--- config.mk ---
export PLATFORM = ihp-sg13g2
export DESIGN_NAME = des_key_schedule_flat
export DESIGN_NICKNAME = d
export VERILOG_FILES = /design/src/rtl/des_key_schedule_if.sv /design/src/rtl/des_key_schedule.sv /design/src/flat_wrapper.sv
export SDC_FILE = /design/constraint.sdc
export NUM_CORES = 1
export LEC_CHECK = 0
export ABC_CLOCK_PERIOD_IN_PS = 1680
export BUFFER_PORTS_ARGS = -buffer_cell sg13g2_buf_4
export CAP_MARGIN = 40
export CORE_ASPECT_RATIO = 1.75
export CORE_UTILIZATION = 35
export CTS_CLUSTER_SIZE = 4
export DETAILED_ROUTE_END_ITERATION = 10
export PLACE_DENSITY_LB_ADDON = 0.12
export SETUP_SLACK_MARGIN = 0.3
export SLEW_MARGIN = 40
export SYNTH_ARGS = -nofsm -noshare
export SYNTH_HDL_FRONTEND = slang
export SYNTH_SLANG_ARGS = --single-unit
--- constraint.sdc ---
create_clock -name clk -period 1.68 [get_ports clk]
set_input_delay 0.084 -clock clk [delete_from_list [all_inputs] [get_ports clk]]
set_output_delay 0.084 -clock clk [all_outputs]
set_load 0.05 [all_outputs]
--- src/rtl/des_key_schedule_if.sv ---
// Handshake bundle between a DES key-schedule generator and its subkey consumer.
interface des_key_schedule_if;
    logic        start;
    logic        decrypt;
    logic [55:0] pc1_key;
    logic [47:0] subkey;
    logic        subkey_valid;
    logic        subkey_ready;
    logic [3:0]  round_idx;
    logic        busy;
    logic        done;

    modport master (
        output start, decrypt, pc1_key, subkey_ready,
        input  subkey, subkey_valid, round_idx, busy, done
    );

    modport slave (
        input  start, decrypt, pc1_key, subkey_ready,
        output subkey, subkey_valid, round_idx, busy, done
    );
endinterface

--- src/rtl/des_key_schedule.sv ---
// DES round-key generator: walks the C/D halves through 16 rotations and emits PC-2
// of each state over a valid/ready handshake, in forward or reverse order.
module des_key_schedule (
    input logic               clk,
    input logic               rst,
    des_key_schedule_if.slave bus
);
    typedef enum logic [1:0] {StIdle, StRun, StDone} state_e;

    // Bit r set where round r (0-based) rotates by two instead of one.
    localparam logic [15:0] ShiftTwo = 16'h7EFC;

    localparam int Pc2 [48] = '{
        14, 17, 11, 24,  1,  5,  3, 28, 15,  6, 21, 10,
        23, 19, 12,  4, 26,  8, 16,  7, 27, 20, 13,  2,
        41, 52, 31, 37, 47, 55, 30, 40, 51, 45, 33, 48,
        44, 49, 39, 56, 34, 53, 46, 42, 50, 36, 29, 32
    };

    state_e      state_q;
    logic [27:0] c_q;
    logic [27:0] d_q;
    logic [3:0]  round_q;
    logic        dec_q;
    logic        valid_q;
    logic        busy_q;
    logic        done_q;

    logic        two_enc;
    logic        two_dec;
    logic [55:0] cd;

    function automatic logic [27:0] rol(input logic [27:0] x, input logic two);
        return two ? {x[25:0], x[27:26]} : {x[26:0], x[27]};
    endfunction

    function automatic logic [27:0] ror(input logic [27:0] x, input logic two);
        return two ? {x[1:0], x[27:2]} : {x[0], x[27:1]};
    endfunction

    // Encrypt steps to the next round's shift; decrypt undoes the shift of the round just emitted.
    assign two_enc = ShiftTwo[round_q + 4'd1];
    assign two_dec = ShiftTwo[4'd15 - round_q];
    assign cd      = {c_q, d_q};

    // FIPS bit n of the 56-bit CD word lives at cd[56-n]; subkey bit 47 is FIPS bit 1.
    for (genvar i = 0; i < 48; i++) begin : g_pc2
        assign bus.subkey[47-i] = cd[56-Pc2[i]];
    end

    assign bus.subkey_valid = valid_q;
    assign bus.round_idx    = round_q;
    assign bus.busy         = busy_q;
    assign bus.done         = done_q;

    always_ff @(posedge clk or posedge rst) begin
        if (rst) begin
            state_q <= StIdle;
            c_q     <= '0;
            d_q     <= '0;
            round_q <= '0;
            dec_q   <= 1'b0;
            valid_q <= 1'b0;
            busy_q  <= 1'b0;
            done_q  <= 1'b0;
        end else begin
            unique case (state_q)
                StIdle: begin
                    done_q <= 1'b0;
                    if (bus.start) begin
                        dec_q   <= bus.decrypt;
                        round_q <= '0;
                        valid_q <= 1'b1;
                        busy_q  <= 1'b1;
                        state_q <= StRun;
                        if (bus.decrypt) begin
                            c_q <= bus.pc1_key[55:28];
                            d_q <= bus.pc1_key[27:0];
                        end else begin
                            c_q <= rol(bus.pc1_key[55:28], 1'b0);
                            d_q <= rol(bus.pc1_key[27:0], 1'b0);
                        end
                    end
                end
                StRun: begin
                    if (bus.subkey_ready) begin
                        if (round_q == 4'd15) begin
                            valid_q <= 1'b0;
                            done_q  <= 1'b1;
                            state_q <= StDone;
                        end else begin
                            round_q <= round_q + 4'd1;
                            if (dec_q) begin
                                c_q <= ror(c_q, two_dec);
                                d_q <= ror(d_q, two_dec);
                            end else begin
                                c_q <= rol(c_q, two_enc);
                                d_q <= rol(d_q, two_enc);
                            end
                        end
                    end
                end
                StDone: begin
                    done_q  <= 1'b0;
                    busy_q  <= 1'b0;
                    state_q <= StIdle;
                end
                default: begin
                    valid_q <= 1'b0;
                    busy_q  <= 1'b0;
                    done_q  <= 1'b0;
                    state_q <= StIdle;
                end
            endcase
        end
    end
endmodule
--- src/flat_wrapper.sv ---
// flat-port wrapper written by rule: the top's interface ports become plain ports
module des_key_schedule_flat 
  (clk, rst, bus_start, bus_decrypt, bus_pc1_key, bus_subkey_ready, bus_subkey, bus_subkey_valid, bus_round_idx, bus_busy, bus_done);
  des_key_schedule_if bus_i ();
  input logic clk;
  input logic rst;
  input wire logic [$bits(bus_i.start)-1:0] bus_start;
  input wire logic [$bits(bus_i.decrypt)-1:0] bus_decrypt;
  input wire logic [$bits(bus_i.pc1_key)-1:0] bus_pc1_key;
  input wire logic [$bits(bus_i.subkey_ready)-1:0] bus_subkey_ready;
  output wire logic [$bits(bus_i.subkey)-1:0] bus_subkey;
  output wire logic [$bits(bus_i.subkey_valid)-1:0] bus_subkey_valid;
  output wire logic [$bits(bus_i.round_idx)-1:0] bus_round_idx;
  output wire logic [$bits(bus_i.busy)-1:0] bus_busy;
  output wire logic [$bits(bus_i.done)-1:0] bus_done;
  assign bus_i.start = bus_start;
  assign bus_i.decrypt = bus_decrypt;
  assign bus_i.pc1_key = bus_pc1_key;
  assign bus_i.subkey_ready = bus_subkey_ready;
  assign bus_subkey = bus_i.subkey;
  assign bus_subkey_valid = bus_i.subkey_valid;
  assign bus_round_idx = bus_i.round_idx;
  assign bus_busy = bus_i.busy;
  assign bus_done = bus_i.done;
  des_key_schedule u_core (.clk(clk), .rst(rst), .bus(bus_i));
endmodule
==> impl_results.md <==
- Remaining antenna violation count: 0
- Synthesized flop and latch total: 66
- Post-Syn Area: 13200 um2
- Kind of cell adding the most delay to the critical path: buffers and inverters
- Max FO, Critical Path: 8
- DRC viols: 0
- Worst vdd ir: 0.0280 V
- Worst Hold Class: input pin to flip-flop
- Antenna violations before repair: 0
- Clock Skews: 0.00658 ns
- Post-synth top area share: 0.245
- Clock buffer depth: 2
- Die Span X: 182 um
- Netlist cell types: 33
- # Taps: 0
- Unrepaired setup endpoints after global routing: true
- Final Hold Fails: 0
- Total gr overflow: 0
- CP arrival: 1.53 ns
- Seq/Total Area, Yosys: 0.245
- CTS tree: done
- F_max: 732 MHz
- Final worst slack: 0.315 ns
- Ant. Diodes: 0
- I/O Buffers: 115
- RR Startpoint: u_core.bus.round_idx[1]
- Reg2Reg Depth: 10
- Total power: 15.0 mW
- Util after Layout: 0.447
- Max-fanout violation count: 1
- Area leader, netlist: dfrbpq_1
- Pre-CTS setup slack: 0.0743 ns
- Root Buffer: buf_8
- Leak: 1370 nW
- Metal4 WL: 4.35 mm
- Hold path depth: 3
- Layout cell share with drive strength beyond 1: 0.204
- Core ar.: 37100 um2
- H-tree depth: 4
- Most frequent cell after synthesis: o21ai_1
- Clock transition at path regs: 0.03 ns
- Largest net degree at the start of global routing: 17
- Area growth syn-to-layout: 25.5%
- Reg2reg end: u_core.d_q[7]
- Worst Hold Path EP: u_core.d_q[20]
- Ys Warns: 1
- Max-slew violation count: 0
- Power Density: 902 nW/um2
- Worst Tran Pin Value: 0.303 ns
- Worst path cell trace: buf_8, nand4_1, buf_2, buf_1, and4_2, nand2_2, buf_8, buf_16, o21ai_1, a221oi_1
- FILL cells: 2436
- Reg-to-reg slack, setup: 0.31 ns
- Max layer used: Metal5
- Status: finished, violations left
- Critical setup path kind: flip-flop to flip-flop
- Rows: 67
- Starting Density: 0.357
- Top Ports: 116
- Die height: 292 um
- 1st-iter DRT viols: 936
- Placed Instances: 1248
- Clock sinks: 66
- Inserted Clock Buffers: 17
- First-pass GRT wire length: 65.4 mm
- Vias in the first global route: 8724
- Routed Metal3 length: 17.1 mm
- Clock latency on the worst-skew pair: 0.30 ns
- Setup TNS: 0 ns
- Post-DP HPWL: 35.1 mm
- Failing checks: max-fanout violations
- Slowest CP cell: and4_2
- Nets: 1376
- Worst hold start: bus_pc1_key[19]
- Tcrit/Tclk final: 0.813
- Tmin final: 1.37 ns
- Worst Path Required: 1.84 ns
- CP Buf/Inv Count: 5
- Worst setup EP type: flip-flop
- Worst setup SP type: flip-flop
- Die area: 53100 um2
- Avg WL per Cell: 33.5 um
- Total wire length: 44.4 mm
- Setup violators final: 0
- Max Cap Viol: 0
- Syn_nets: 1180
- Global-route usage over all layers: 0.111
- Vias/cell: 7.00
- Post-Layout Cell Count: 1327
- Synth area leaders: dfrbpq_1 (24%), o21ai_1 (15%), nand2b_1 (8.0%)
- Post-Syn Instances: 1119
- CP dominant cell by count: buf_8
- Final GP Congestion: 0.516
- Vias: 9287
- Metal2 WL: 22.9 mm
- Synth cell count leaders: o21ai_1 (212), nand2b_1 (117), buf_1 (114)
- Primary FF master, synth: dfrbpq_1
- CP peak stage delay: 0.26 ns
- Relative slew slack: 0.879
- DR pass1 iterations: 5
- Avg Cell Area, Syn: 11.8 um2
how the worst max path moves through the flow:
stage,slack [ns],end,depth (start not counted),from
2_1_floorplan,0.30,u_core.d_q[21],8,u_core.bus.round_idx[1]
3_3_place_gp,0.09,u_core.c_q[18],7,u_core.state_q[1]
3_5_place_dp,0.07,u_core.c_q[20],8,u_core.bus.round_idx[1]
4_1_cts,0.29,u_core.c_q[18],9,u_core.bus.round_idx[1]
5_1_grt,0.25,u_core.d_q[14],8,u_core.bus.round_idx[1]
6_report,0.31,u_core.d_q[7],10,u_core.bus.round_idx[1]
registers in the layout (all words and copies together), names as in the netlist:
name / flops
u_core.c_q: 28
u_core.d_q: 28
u_core.bus.round_idx: 4
u_core.state_q: 2
u_core.bus.busy: 1
u_core.bus.done: 1
u_core.bus.subkey_valid: 1
u_core.dec_q: 1
placed cells by master, fill, tap and decap left out, types with 12 or more instances in the layout:
master and n:
a21o_1 12, a21oi_1 57, a221oi_1 65, a22oi_1 52, and4_1 15, buf_1 127, buf_16 18, buf_2 58
buf_4 147, buf_8 24, dfrbpq_1 60, inv_1 50, nand2_1 78, nand2b_1 116, nand3_1 45, nor2_1 81
nor3_1 28, o21ai_1 212, or2_1 30
worst register-to-register path, stage by stage, from the launching register on:
cell	delay, ns
dfrbpq_2	0.23
buf_8	0.10
nand4_1	0.04
buf_2	0.10
buf_1	0.07
and4_2	0.26
nand2_2	0.08
buf_8	0.11
buf_16	0.08
o21ai_1	0.09
a221oi_1	0.07
stage by stage:
step,area [um2],hold WS (ns)
floorplan,13200,0.218
global placement,14800,0.283
detailed placement,14800,0.287
CTS,15900,0.0220
global route,16600,0.0377
finish,16600,0.0474
power breakdown:
| part | internal [mW] | switching [mW] | total (mW) |
|---|---|---|---|
| sequential | 3.07 | 0.847 | 3.92 |
| combinational | 3.75 | 5.16 | 8.92 |
| clock | 1.45 | 0.676 | 2.13 |
| total | 8.28 | 6.69 | 15.0 |
layout make-up:
cell class / instances / area, um2 / area share
Multi-Input combinational cell: 833 / 8070 / 0.486
Sequential cell: 66 / 3240 / 0.196
Timing Repair Buffer: 358 / 4230 / 0.255
Inverter: 39 / 218 / 0.0131
Clock inverter: 14 / 76.2 / 0.00459
Clock buffer: 17 / 749 / 0.0452
per-layer routing:
metal	up-vias	track usage
Metal4	4	0.00803
Metal2	4328	0.305
Metal3	575	0.149
Metal5	-	0
Metal1	4380	-
logic make-up (layout without fill, tap and decap cells):
family          count (synthesis)  count (layout)  share of synthesized area
simple gates                  425             425                      0.282
compound gates                399             399                      0.311
buf+inv                       220             428                      0.148
mux                             9               9                     0.0139
flops                          66              66                      0.245
timing repair:
item                                    CTS  global route
hold buffers                              1             0
endpoints found under the setup margin   59            59
cloned                                    0             0
pin swaps                                 9            29
setup buffers                            17            30
gates resized for setup                  45            82
endpoints found under the hold margin     1             0
No activity file was read; power rests on OpenSTA's default activity.
